**src/rtl/rx_frame_controller.sv**
```systemverilog
// rtl/rx_frame_controller.sv - framed packet assembler and streamer for the serial RX byte receiver
module rx_frame_controller #(
    parameter logic [7:0] HEADER         = 8'hAA,
    parameter int         MAX_LEN        = 16,
    parameter int         TIMEOUT_CYCLES = 1000
) (
    input  logic       CLK,
    input  logic       RSTn,
    input  logic       RX_Done_Sig,
    input  logic [7:0] RX_Data,
    output logic       RX_En_Sig,
    output logic [7:0] Out_Data,
    output logic       Out_Valid,
    output logic       Out_Last,
    input  logic       Out_Ready,
    output logic       Err_Sig,
    output logic [1:0] Err_Code,
    output logic [7:0] Frame_Count
);

    localparam int          IDX_W      = (MAX_LEN > 1) ? $clog2(MAX_LEN) : 1;
    localparam int          BUF_DEPTH  = 1 << IDX_W;
    localparam logic [7:0]  MAX_LEN_B  = 8'(MAX_LEN);
    // The error fires on the idle cycle that brings the count up to TIMEOUT_CYCLES.
    localparam logic [15:0] IDLE_LIMIT = 16'(TIMEOUT_CYCLES - 1);

    localparam logic [1:0] ERR_LEN     = 2'd1;
    localparam logic [1:0] ERR_CSUM    = 2'd2;
    localparam logic [1:0] ERR_TIMEOUT = 2'd3;

    typedef enum logic [2:0] {
        S_HUNT,
        S_LEN,
        S_PAYLOAD,
        S_CSUM,
        S_OUTPUT
    } state_t;

    state_t      state;
    state_t      state_nxt;
    logic [7:0]  len;
    logic [7:0]  csum;
    logic [7:0]  idx;
    logic [15:0] idle_cnt;
    logic [7:0]  pbuf [BUF_DEPTH];

    logic        err_evt;
    logic [1:0]  err_code_nxt;
    logic        byte_acc;
    logic        in_frame;
    logic        timeout_hit;
    logic        at_last;
    logic        handshake;

    assign byte_acc    = RX_Done_Sig && RX_En_Sig;
    assign in_frame    = (state == S_LEN) || (state == S_PAYLOAD) || (state == S_CSUM);
    assign timeout_hit = in_frame && !byte_acc && (idle_cnt == IDLE_LIMIT);
    assign at_last     = (idx == len - 8'd1);

    // idx doubles as the payload write pointer and the output read pointer.
    assign Out_Valid = (state == S_OUTPUT);
    assign handshake = Out_Valid && Out_Ready;
    assign Out_Last  = Out_Valid && at_last;
    assign Out_Data  = Out_Valid ? pbuf[idx[IDX_W-1:0]] : 8'd0;

    // State register.
    always_ff @(posedge CLK or negedge RSTn) begin
        if (!RSTn) begin
            state <= S_HUNT;
        end else begin
            state <= state_nxt;
        end
    end

    // Next-state decode and error detection; a byte arriving on the limit cycle suppresses the timeout.
    always_comb begin
        state_nxt    = state;
        err_evt      = 1'b0;
        err_code_nxt = 2'd0;
        case (state)
            S_HUNT: begin
                if (byte_acc && (RX_Data == HEADER)) begin
                    state_nxt = S_LEN;
                end
            end
            S_LEN: begin
                if (byte_acc) begin
                    if ((RX_Data == 8'd0) || (RX_Data > MAX_LEN_B)) begin
                        err_evt      = 1'b1;
                        err_code_nxt = ERR_LEN;
                        state_nxt    = S_HUNT;
                    end else begin
                        state_nxt = S_PAYLOAD;
                    end
                end
            end
            S_PAYLOAD: begin
                if (byte_acc && at_last) begin
                    state_nxt = S_CSUM;
                end
            end
            S_CSUM: begin
                if (byte_acc) begin
                    if (RX_Data == csum) begin
                        state_nxt = S_OUTPUT;
                    end else begin
                        err_evt      = 1'b1;
                        err_code_nxt = ERR_CSUM;
                        state_nxt    = S_HUNT;
                    end
                end
            end
            S_OUTPUT: begin
                if (handshake && at_last) begin
                    state_nxt = S_HUNT;
                end
            end
            default: state_nxt = S_HUNT;
        endcase
        if (timeout_hit) begin
            err_evt      = 1'b1;
            err_code_nxt = ERR_TIMEOUT;
            state_nxt    = S_HUNT;
        end
    end

    // Frame bookkeeping, receiver enable, idle timer and registered error reporting.
    always_ff @(posedge CLK or negedge RSTn) begin
        if (!RSTn) begin
            RX_En_Sig   <= 1'b0;
            Err_Sig     <= 1'b0;
            Err_Code    <= 2'd0;
            Frame_Count <= 8'd0;
            len         <= 8'd0;
            csum        <= 8'd0;
            idx         <= 8'd0;
            idle_cnt    <= 16'd0;
        end else begin
            RX_En_Sig <= (state_nxt != S_OUTPUT);
            Err_Sig   <= err_evt;
            if (err_evt) begin
                Err_Code <= err_code_nxt;
            end
            if (in_frame && !byte_acc) begin
                idle_cnt <= idle_cnt + 16'd1;
            end else begin
                idle_cnt <= 16'd0;
            end
            case (state)
                S_LEN: begin
                    if (byte_acc) begin
                        len  <= RX_Data;
                        csum <= RX_Data;
                        idx  <= 8'd0;
                    end
                end
                S_PAYLOAD: begin
                    if (byte_acc) begin
                        csum <= csum + RX_Data;
                        idx  <= idx + 8'd1;
                    end
                end
                S_CSUM: begin
                    if (byte_acc) begin
                        idx <= 8'd0;
                    end
                end
                S_OUTPUT: begin
                    if (handshake) begin
                        if (at_last) begin
                            Frame_Count <= Frame_Count + 8'd1;
                        end else begin
                            idx <= idx + 8'd1;
                        end
                    end
                end
                default: ;
            endcase
        end
    end

    // Payload buffer; contents survive errors and resets, only the pointers are reset.
    always_ff @(posedge CLK) begin
        if ((state == S_PAYLOAD) && byte_acc) begin
            pbuf[idx[IDX_W-1:0]] <= RX_Data;
        end
    end

endmodule

```
**config.mk**
```make
export PLATFORM = asap7
export DESIGN_NAME = rx_frame_controller
export DESIGN_NICKNAME = d
export VERILOG_FILES = /design/src/rtl/rx_frame_controller.sv
export SDC_FILE = /design/constraint.sdc
export NUM_CORES = 1
export LEC_CHECK = 0
export ABC_CLOCK_PERIOD_IN_PS = 617
export BUFFER_PORTS_ARGS = -buffer_cell BUFx2_ASAP7_75t_R
export CORE_ASPECT_RATIO = 0.75
export CORE_MARGIN = 2
export CORE_UTILIZATION = 45
export CORNER = WC
export CTS_BUF_LIST = BUFx4_ASAP7_75t_R
export DETAILED_ROUTE_END_ITERATION = 16
export GPL_ROUTABILITY_DRIVEN = 0
export PLACE_DENSITY = 0.68
export SYNTH_ARGS = -nofsm -noshare
export SYNTH_HDL_FRONTEND = slang
export SYNTH_SLANG_ARGS = --single-unit
```
**constraint.sdc**
```tcl
# times in ps, capacitances in fF
create_clock -name CLK -period 617 [get_ports CLK]
set_clock_uncertainty 10 [all_clocks]
set_input_delay 30.85 -clock CLK [delete_from_list [all_inputs] [get_ports CLK]]
set_output_delay 30.85 -clock CLK [all_outputs]
set_load 0.5 [all_outputs]
```
==> key figures, run 1 <==
Run status
  • Status: finished, final reports clean

Timing
  • Slew Viols, Final: 0
  • Total negative slack: 0 ps
  • WHS: 16.7 ps
  • Final setup violation count: 0
  • Final Hold Vio Count: 0
  • Max-slew headroom: 26.3%
  • RSZ-0062 raised after global routing: yes
  • Tcrit/Tclk final: 98.8%
  • Fmax: 1640 MHz
  • Setup WS post-layout: about 7.2 ps
  • Worst Max-Slew Pin Slew: approximately 240 ps
  • Period minus WS final: 610 ps

Detailed routing
  • M4 WL post-DR: 316 um
  • Drt drc: 0
  • DRT Pass-1 Iters: 3
  • Drt first-iter violations: 247
  • Total number of vias: 9,931
  • M3 wire len: roughly 1300 um
  • M2 wire length: around 1300 um
  • Antenna viol nets, final: 0
  • Vias per inst: approximately 7.6
  • Wire length per cell: 2.29 um
  • Post-Route WL: 2980 um

Global route
  • First-pass GRT wire length: between 4000 and 5000 um
  • Most Crowded Layer GR: M2
  • Largest net degree at the start of global routing: 100
  • Vias in the first global route: 8,209
  • Global routing usage on M4: approximately 2.2%
  • Tot GR Track Use: around 7.4%
  • M2 global-route usage: 19.4%
  • Gr ovfl total: 0
  • M3 global-route usage: a little over an eighth

Synthesis
  • Yosys warns: 1
  • Top_reg_cell synth: DFFHQNx1
  • Synthesized flop and latch total: approximately 180
  • Syn Inst Count: 1,086
  • Avg Inst Size Synth: ~0.13 um^2
  • Seq/Total Area, Yosys: 41.9%
  • FFs w/ async S/R, synth: 30.1%
  • Post-synthesis cell area: 139 um^2
  • Synth unique cells: 43

Placement
  • Pre-CTS WS: 15.7 ps
  • PortBufs: 33
  • Hpwl dp: around 1900 um
  • Dpl cell area: 144 um^2
  • Placed Instances: around 1,200

Critical path
  • Setup crit start: idx[0]
  • R2R Path Start: idx[0]
  • CP Launch Type: flip-flop
  • Critical path required time: 695 ps
  • Reg-to-reg slack, setup: 7 ps
  • CP Max Fanout: 8
  • Crit path DAT: 688 ps
  • Crit. End Element: flip-flop
  • Kind of critical path: flip-flop to flip-flop

Pwr
  • VDD IR-drop max: ~1.1 mV
  • Pleak: 1860 nW
  • Power density cells: between 3000 and 4000 nW/um^2

Floorplanning
  • Initial Util: between 40% and 50%
  • Vert. Die Dim: ~19 um
  • Die footprint: 467 um^2
  • Area of the core: 300 um^2
  • DIE WIDTH: between 20 and 25 um
  • Row count: 55
  • # IOs: 34

Clock tree
  • Reg clk slew, reported paths: 42 ps
  • Clock Latency Late Sink: 119 ps
  • CTS tree: built
  • CTS Buf Count: 17
  • Root buf cell: BUFx4
  • H-tree depth: 4
  • CTS Sinks: 183
  • Clock buffer depth: 2

Job
  • Max-cap violations: 0

Layout
  • Finished Cell Area: 151 um^2
  • Finished Layout Cells: 1,303
  • Nets: 1,196
  • Share of layout cells above drive strength 1: 28.0%
  • Antenna Cells: 0
  • Area Overhead vs Synth: 8.55%

Hold path
  • Worst Hold Class: primary input to asynchronous set/reset pin
worst paths after layout:
check	endpoint	depth (start not counted)
setup / recovery	Frame_Count[7]	9
hold / removal	idle_cnt[8]	6
setup reg to reg	Frame_Count[7]	9
hold reg to reg	pbuf[13][0]	2
max in group asynchronous	idle_cnt[12]	6
min in group CLK	pbuf[6][2]	6
layer usage:
layer | vias to the layer above | share of wire [%]
M7 | - | 0
M6 | 0 | 0
M5 | 0 | 1.5
M4 | 53 | 11
M3 | 578 | 45
M2 | 5547 | 43
M1 | 3753 | -
area by class of cell:
type                    instances  area (um^2)
tie cells                      55         2.41
multi-input cells             708         69.7
repair buffers                101         8.88
well taps                     110         3.21
flip-flops and latches        183         58.2
clock buffers                  19         1.94
fillers                      1567          149
inverters                     115         5.06
clock inverters                12         1.41
power by group:
part / switching [W] / total [W] / internal (W)
registers: 0.00000450 / 0.000258 / 0.000253
logic: 0.0000458 / 0.0000922 / 0.0000451
clock network: 0.0000987 / 0.000149 / 0.0000507
flip-flops by register name (all words and copies together) (netlist names):
register,count
state,3
len,8
Frame_Count,8
idle_cnt,16
pbuf,128
RX_En_Sig,1
Err_Code,2
csum,8
idx,8
Err_Sig,1
metrics by stage:
stage | utilization, % | total power [W]
after CTS | 49.6 | 0.000490
after global placement | 47.9 | 0.000347
after detailed placement | 47.9 | 0.000347
after global routing | 50.3 | 0.000514
final | 50.3 | 0.000500
after floorplan | - | 0.000336
cells by family after synthesis:
logic type | count (synthesis) | share of synthesized area (%)
XOR/XNOR | 25 | 2.94
AO/OA/AOI/OAI | 302 | 22.2
AND/OR/NAND/NOR | 376 | 24.4
buffers and inverters | 194 | 7.92
flip-flops | 183 | 41.9
adder cells (fa/ha/maj) | 5 | 0.630
other | 1 | 0.0315
critical path, cell delays in order (launching register included):
cell         delay, ps
DFFASRHQNx1        127
BUFx3               46
BUFx2               30
INVx2               21
OR4x1               61
AND2x2              36
AO21x1              33
OR5x2              111
OR5x1               84
XNOR2x1             21
what timing repair did:
| item | in CTS | in global routing |
|---|---|---|
| pin swaps | 0 | 8 |
| hold buffers | 16 | 2 |
| setup buffers | 3 | 7 |
| endpoints found under the setup margin | 8 | 10 |
| hold endpoints to repair | 82 | 12 |
| cloned | 0 | 5 |
Yosys cell counts (3+ instances only):
cell type	number	area [um^2]
AO21x1	135	11.8
DFFHQNx1	128	37.3
NAND2x1	119	10.4
INVx1	114	4.99
NOR2x1	89	7.79
BUFx2	73	5.32
OA211x2	72	8.40
OA21x2	66	6.74
AND3x1	62	5.42
DFFASRHQNx1	55	20.8
OR3x1	51	4.46
AND2x2	21	1.84
XNOR2x2	10	1.60
XOR2x2	10	1.60
AND4x1	9	0.919
OR2x2	8	0.700
AOI21x1	7	0.816
OAI21x1	7	0.816
OR4x1	5	0.510
XNOR2x1	5	0.875
BUFx3	4	0.350
AO22x1	3	0.394
FAx1	3	0.612
OR5x1	3	0.350
layout by cell type, fill, tap and decap left out, types with 55 or more instances in the layout:
| master | n |
|---|---|
| AO21x1 | 135 |
| DFFHQNx1 | 128 |
| NAND2x1 | 119 |
| INVx1 | 113 |
| NOR2x1 | 89 |
| BUFx2 | 83 |
| OA211x2 | 72 |
| OA21x2 | 66 |
| AND3x1 | 62 |
| DFFASRHQNx1 | 55 |
| TIEHIx1 | 55 |
Note: power is estimated with default switching activity, not from simulation.
==> run 2: changes to the inputs <==
==> constraint.sdc (replaced) <==
# times in ps, capacitances in fF
create_clock -name CLK -period 617 [get_ports CLK]
set_clock_uncertainty 10 [all_clocks]
set_input_delay 61.7 -clock CLK [delete_from_list [all_inputs] [get_ports CLK]]
set_output_delay 61.7 -clock CLK [all_outputs]
set_load 0.5 [all_outputs]
==> key figures, run 2 (synthesis results as in run 1) <==
Layout
  • Finished Cell Area: 153 um^2 (+1.1%)
  • Share of layout cells above drive strength 1: 28.5% (+0.47 points)
  • Fill cell count: 1,560 (-0.45%)
  • Seq. cell area: 58.2 um^2 (unchanged)
  • Antenna Cells: 0 (unchanged)
  • Commonest non-fill, non-tap cell in the layout: AO21x1
  • Commonest non-fill, non-tap cells in the layout: 135 x AO21x1, 128 x DFFHQNx1, 116 x NAND2x1
  • Area Overhead vs Synth: 9.78%
  • Finished Layout Cells: 1,308 (+0.38%)
  • Area of the multi-input gates: 69.9 um^2 (+0.23%)
  • Nets: 1,200 (+0.33%)
  • Final core occ: 50.9% (+0.57 points)
  • Max FFs per register: 128 (unchanged)

Floorplanning
  • DIE WIDTH: 24.3 um (unchanged)
  • Vert. Die Dim: 19.2 um (unchanged)
  • Initial Util: 46.3% (unchanged)
  • Row count: 55 (unchanged)
  • Die footprint: 467 um^2 (unchanged)
  • Area of the core: 300 um^2 (unchanged)
  • # IOs: 34 (unchanged)

Clock tree
  • CTS Buf Count: 17 (unchanged)
  • Clock buffer depth: 2 (unchanged)
  • CTS tree: built
  • Root buf cell: BUFx4
  • CTS Sinks: 183 (unchanged)
  • Clock Latency Late Sink: 118 ps (-2 ps)
  • Reg clk slew, reported paths: 45 ps (+3 ps)
  • H-tree depth: 4 (unchanged)

Global route
  • Tot GR Track Use: 7.52% (+0.15 points)
  • Largest net degree at the start of global routing: 46 (-54%)
  • Gr ovfl total: 0 (unchanged)
  • First-pass GRT wire length: 4530 um (+3.1%)
  • Vias in the first global route: 8,538 (+4.0%)

Timing
  • Final setup violation count: 4 (+4)
  • Worst Max-Slew Pin Slew: 236 ps (+0.465 ps)
  • Max-slew headroom: 26.1% (-0.15 points)
  • Tcrit/Tclk final: 101% (+1.7 points)
  • Slew Viols, Final: 0 (unchanged)
  • Fmax: 1610 MHz (-1.7%)
  • Final Hold Vio Count: 0 (unchanged)
  • WHS: 12.0 ps (-4.77 ps)
  • RSZ-0062 raised after global routing: yes
  • Setup WS post-layout: -3.59 ps (-10.7 ps)
  • Period minus WS final: 621 ps (+10.7 ps)

Detailed routing
  • Total number of vias: 9,787 (-1.5%)
  • Drt first-iter violations: 258 (+4.5%)
  • M2 wire length: 1250 um (-2.9%)
  • Post-Route WL: 2920 um (-2.2%)
  • DRT Pass-1 Iters: 4 (+1)
  • M3 wire len: 1340 um (+0.38%)
  • Wire length per cell: 2.23 um (-2.6%)
  • M4 WL post-DR: 274 um (-13%)
  • Drt drc: 0 (unchanged)
  • Vias per inst: 7.48 (-1.8%)
  • Antenna viol nets, final: 0 (unchanged)

Run status
  • Failing checks: negative setup slack
  • Status: finished, violations left

Pwr
  • VDD IR-drop max: 1.27 mV (+14%)
  • Pleak: 1910 nW (+2.9%)
  • Total power: 0.000507 W (+1.5%)
  • Power density cells: 3330 nW/um^2 (+0.34%)

Critical path
  • CP top delay family: compound AO/OA/AOI/OAI gates
  • Crit path DAT: 549 ps (-139 ps)
  • CP Launch Type: flip-flop
  • Kind of critical path: flip-flop to primary output
  • Crit. End Element: primary output
  • Largest stage delay on the critical path: 95 ps (-31 ps)
  • Slowest library cell on the worst path: DFFASRHQNx1
  • Worst Path Buf+Inv: 4 (+1)
  • CP Max Fanout: 7 (-1)
  • Critical path, cell by cell: BUFx6f -> BUFx6f -> BUFx12f -> NAND2x1 -> OA211x2 -> AO21x1 -> OA211x2 -> OA21x2 -> BUFx2
  • Critical path required time: 545 ps (-150 ps)

Job
  • Max-cap violations: 0 (unchanged)

Placement
  • Hpwl dp: 1900 um (+2.6%)
  • PortBufs: 33 (unchanged)
  • Dpl cell area: 144 um^2 (+0.50%)
  • Placed Instances: 1,246 (+0.56%)

Hold path
  • Worst Hold Class: primary input to flip-flop
==> run 2: power by group <==
part / switching [W] / internal [W] / leakage, nW
logic: 0.0000476 / 0.0000487 / 1340
registers: 0.00000363 / 0.000253 / 520
clock network: 0.000103 / 0.0000489 / 48.6
==> run 2: routing by layer <==
metal	vias up	GRT usage, %	part of all wire, %
M3	509	13.8	46
M6	0	0	0
M4	49	2.16	9.4
M2	5468	19.4	43
M7	-	0	0
M1	3761	-	-
M5	0	1.47	1.8
==> run 2: tightest hold or removal path, stage by stage <==
cell     delay (ps)
BUFx2            27
NAND2x1          23
OR4x1            39
OAI22x1          17
==> run 2: worst paths after layout <==
kind | end | from | cells after the start | slack (ps)
worst min register to register | pbuf[5][6] | pbuf[5][6] | 2 | 87
worst max-delay path | Out_Data[6] | idx[0] | 9 | -4
worst max register to register | csum[7] | csum[0] | 13 | 28
max in group asynchronous | idx[2] | RSTn | 5 | 513
min in group asynchronous | idle_cnt[6] | RSTn | 5 | 22
worst min-delay path | state[2] | RX_Done_Sig | 4 | 12
==> run 2: per-stage QoR <==
step,worst slack (ps),TNS (ps)
final,-3.59,-5.77
after global routing,-20.8,-141
after CTS,-12.7,-80.4
after detailed placement,30.5,0
after global placement,37.4,0
after floorplan,16.8,0
==> run 2: area by class of cell <==
class                      count  share of cell area [%]
tie                           55                    1.58
multi-input combinational    708                    45.8
clock inverter                15                    1.26
timing repair buffer         105                    6.63
sequential                   183                    38.1
inverter                     115                    3.32
tap                          110                    2.10
clock buffer                  17                    1.14
==> run 2: timing repair <==
action,in CTS,in global routing
hold endpoints to repair,58,2
pin swaps,1,0
hold buffers,8,2
gates cloned,1,5
endpoints found under the setup margin,9,8
setup buffers,14,3
==> run 3: changes to the inputs <==
==> constraint.sdc (replaced) <==
# times in ps, capacitances in fF
create_clock -name CLK -period 617 [get_ports CLK]
set_clock_uncertainty 10 [all_clocks]
set_input_delay 185.1 -clock CLK [delete_from_list [all_inputs] [get_ports CLK]]
set_output_delay 185.1 -clock CLK [all_outputs]
set_load 0.5 [all_outputs]
==> key figures, run 3 (synthesis results as in run 1) <==
Floorplanning
  • Row count: 55 (unchanged)
  • Area of the core: 300 um^2 (unchanged)
  • Die footprint: 467 um^2 (unchanged)
  • Vert. Die Dim: 19.2 um (unchanged)
  • # IOs: 34 (unchanged)
  • Initial Util: 46.3% (unchanged)
  • DIE WIDTH: 24.3 um (unchanged)

Timing
  • Final setup violation count: 9 (+5)
  • Fmax: 1350 MHz (-16%)
  • Final Hold Vio Count: 0 (unchanged)
  • Max-slew headroom: 50.6% (+25 points)
  • Slew Viols, Final: 0 (unchanged)
  • Tcrit/Tclk final: 120% (+19 points)
  • Setup WS post-layout: -121 ps (-118 ps)
  • Worst Max-Slew Pin Slew: 158 ps (-78.4 ps)
  • RSZ-0062 raised after global routing: yes
  • Period minus WS final: 738 ps (+118 ps)

Placement
  • Hpwl dp: 1900 um (-0.23%)
  • PortBufs: 33 (unchanged)
  • Pre-CTS WS: -65.4 ps (-95.9 ps)

Pwr
  • VDD IR-drop max: 1.38 mV (+8.0%)
  • Power density cells: 3280 nW/um^2 (-1.3%)
  • Pleak: 1870 nW (-2.1%)

Critical path
  • Critical path, cell by cell: BUFx6f -> BUFx6f -> NAND2x1 -> OA211x2 -> OR3x1 -> OA211x2 -> OA21x2 -> BUFx2
  • Critical path required time: 422 ps (-123 ps)
  • Largest stage delay on the critical path: 94 ps (-2 ps)
  • CP top delay family: compound AO/OA/AOI/OAI gates
  • Crit path DAT: 543 ps (-6 ps)
  • Crit. End Element: primary output
  • CP Launch Type: flip-flop
  • Reg-to-reg slack, setup: 24 ps (-4 ps)
  • Worst Path Buf+Inv: 3 (-1)
  • Kind of critical path: flip-flop to primary output
  • Slowest library cell on the worst path: DFFASRHQNx1
  • CP Max Fanout: 13 (+6)
  • WP depth: 8 (-1)
  • FF-to-FF path depth: 13 (unchanged)

Detailed routing
  • Post-Route WL: 2860 um (-2.1%)
  • DRT Pass-1 Iters: 3 (-1)
  • Drt first-iter violations: 251 (-2.7%)
  • Total number of vias: 9,710 (-0.79%)
  • Wire length per cell: 2.19 um (-1.9%)
  • Antenna viol nets, final: 0 (unchanged)
  • Drt drc: 0 (unchanged)
  • Vias per inst: 7.44 (-0.56%)

Layout
  • Final core occ: 50.1% (-0.72 points)
  • Area Overhead vs Synth: 8.23%
  • Fill cell count: 1,589 (+1.9%)
  • Nets: 1,197 (-0.25%)
  • Max FFs per register: 128 (unchanged)
  • Antenna Cells: 0 (unchanged)
  • Share of layout cells above drive strength 1: 27.9% (-0.51 points)
  • Commonest non-fill, non-tap cell in the layout: AO21x1
  • Commonest non-fill, non-tap cells in the layout: 135 x AO21x1, 128 x DFFHQNx1, 119 x NAND2x1

Global route
  • Gr ovfl total: 0 (unchanged)
  • Largest net degree at the start of global routing: 37 (-20%)
  • Vias in the first global route: 8,462 (-0.89%)
  • Tot GR Track Use: 7.40% (-0.11 points)
  • First-pass GRT wire length: 4450 um (-1.9%)

Clock tree
  • CTS Hold Bufs: 0 (-8)
  • Clock buffer depth: 2 (unchanged)
  • CTS tree: built
  • Reg clk slew, reported paths: 45 ps (about the same)
  • CTS Buf Count: 17 (unchanged)
  • H-tree depth: 4 (unchanged)
  • Root buf cell: BUFx4
  • CTS Sinks: 183 (unchanged)
  • Clock Latency Late Sink: 119 ps (about the same)

Run status
  • Status: finished, violations left
  • Failing checks: negative setup slack

Job
  • Max-cap violations: 0 (unchanged)

Hold path
  • Worst Hold Class: primary input to asynchronous set/reset pin
[run 3: cell types whose count changed in the layout (fill, tap and decap cells not counted), moves of 3 or more]
cell | previous run | this run
BUFx12f | 9 | 1
BUFx2 | 78 | 74
BUFx3 | 9 | 13
BUFx6f | 5 | 9
INVx5 | 1 | 5
CKINVDCx5p33 | 3 | 0
NAND2x1 | 116 | 119
NAND2x2 | 3 | 0
[run 3: stage by stage]
stage / hold slack [ps] / instances / power, W / area [um^2] / setup TNS (ps)
floorplan: 84.6 / 1140 / 0.000336 / 141 / -40.0
global placement: 86.4 / 1267 / 0.000354 / 147 / -96.5
detailed placement: 86.3 / 1267 / 0.000354 / 147 / -106
CTS: 65.7 / 1303 / 0.000495 / 150 / -1070
global route: 61.2 / 1305 / 0.000508 / 150 / -1264
finish: 68.1 / 1305 / 0.000493 / 150 / -1054
[run 3: final cells by class]
class                   count  area (um^2)  area share [%]
clock buffers              18         1.84            1.22
inverters                 115         5.10            3.39
flip-flops and latches    183         58.2            38.7
multi-input cells         708         69.8            46.4
clock inverters            14         1.09           0.727
repair buffers            102         8.78            5.84
tie cells                  55         2.41            1.60
well taps                 110         3.21            2.13
[run 3: routing by layer]
metal	vias up	wire length (um)	global-route usage, %	part of all wire [%]
M1	3756	-	-	-
M2	5408	1220	18.8	43
M3	498	1330	13.9	46
M4	48	263	2.13	9.2
M5	0	45	1.27	1.6
M6	0	0	0	0
M7	-	0	0	0
[run 3: report_power, final]
group | leakage (nW) | internal (W) | switching, W
clock network | 46.3 | 0.0000489 | 0.0000982
registers | 520 | 0.000253 | 0.00000360
logic | 1300 | 0.0000419 | 0.0000458
[run 3: timing repair]
| action | in CTS | in global routing |
|---|---|---|
| setup endpoints to repair | 10 | 10 |
| resized for setup | 9 | 1 |
| gates cloned | 1 | 0 |
| setup buffers | 4 | 2 |
| pin swaps | 1 | 0 |
[run 3: path summary, 6_finish.rpt]
kind | startpoint | to
worst max-delay path | idx[0] | Out_Data[2]
worst min-delay path | RSTn | idle_cnt[1]
worst max register to register | csum[0] | csum[7]
worst min register to register | pbuf[9][1] | pbuf[9][1]
max in group asynchronous | RSTn | idx[6]
min in group CLK | pbuf[9][1] | pbuf[9][1]
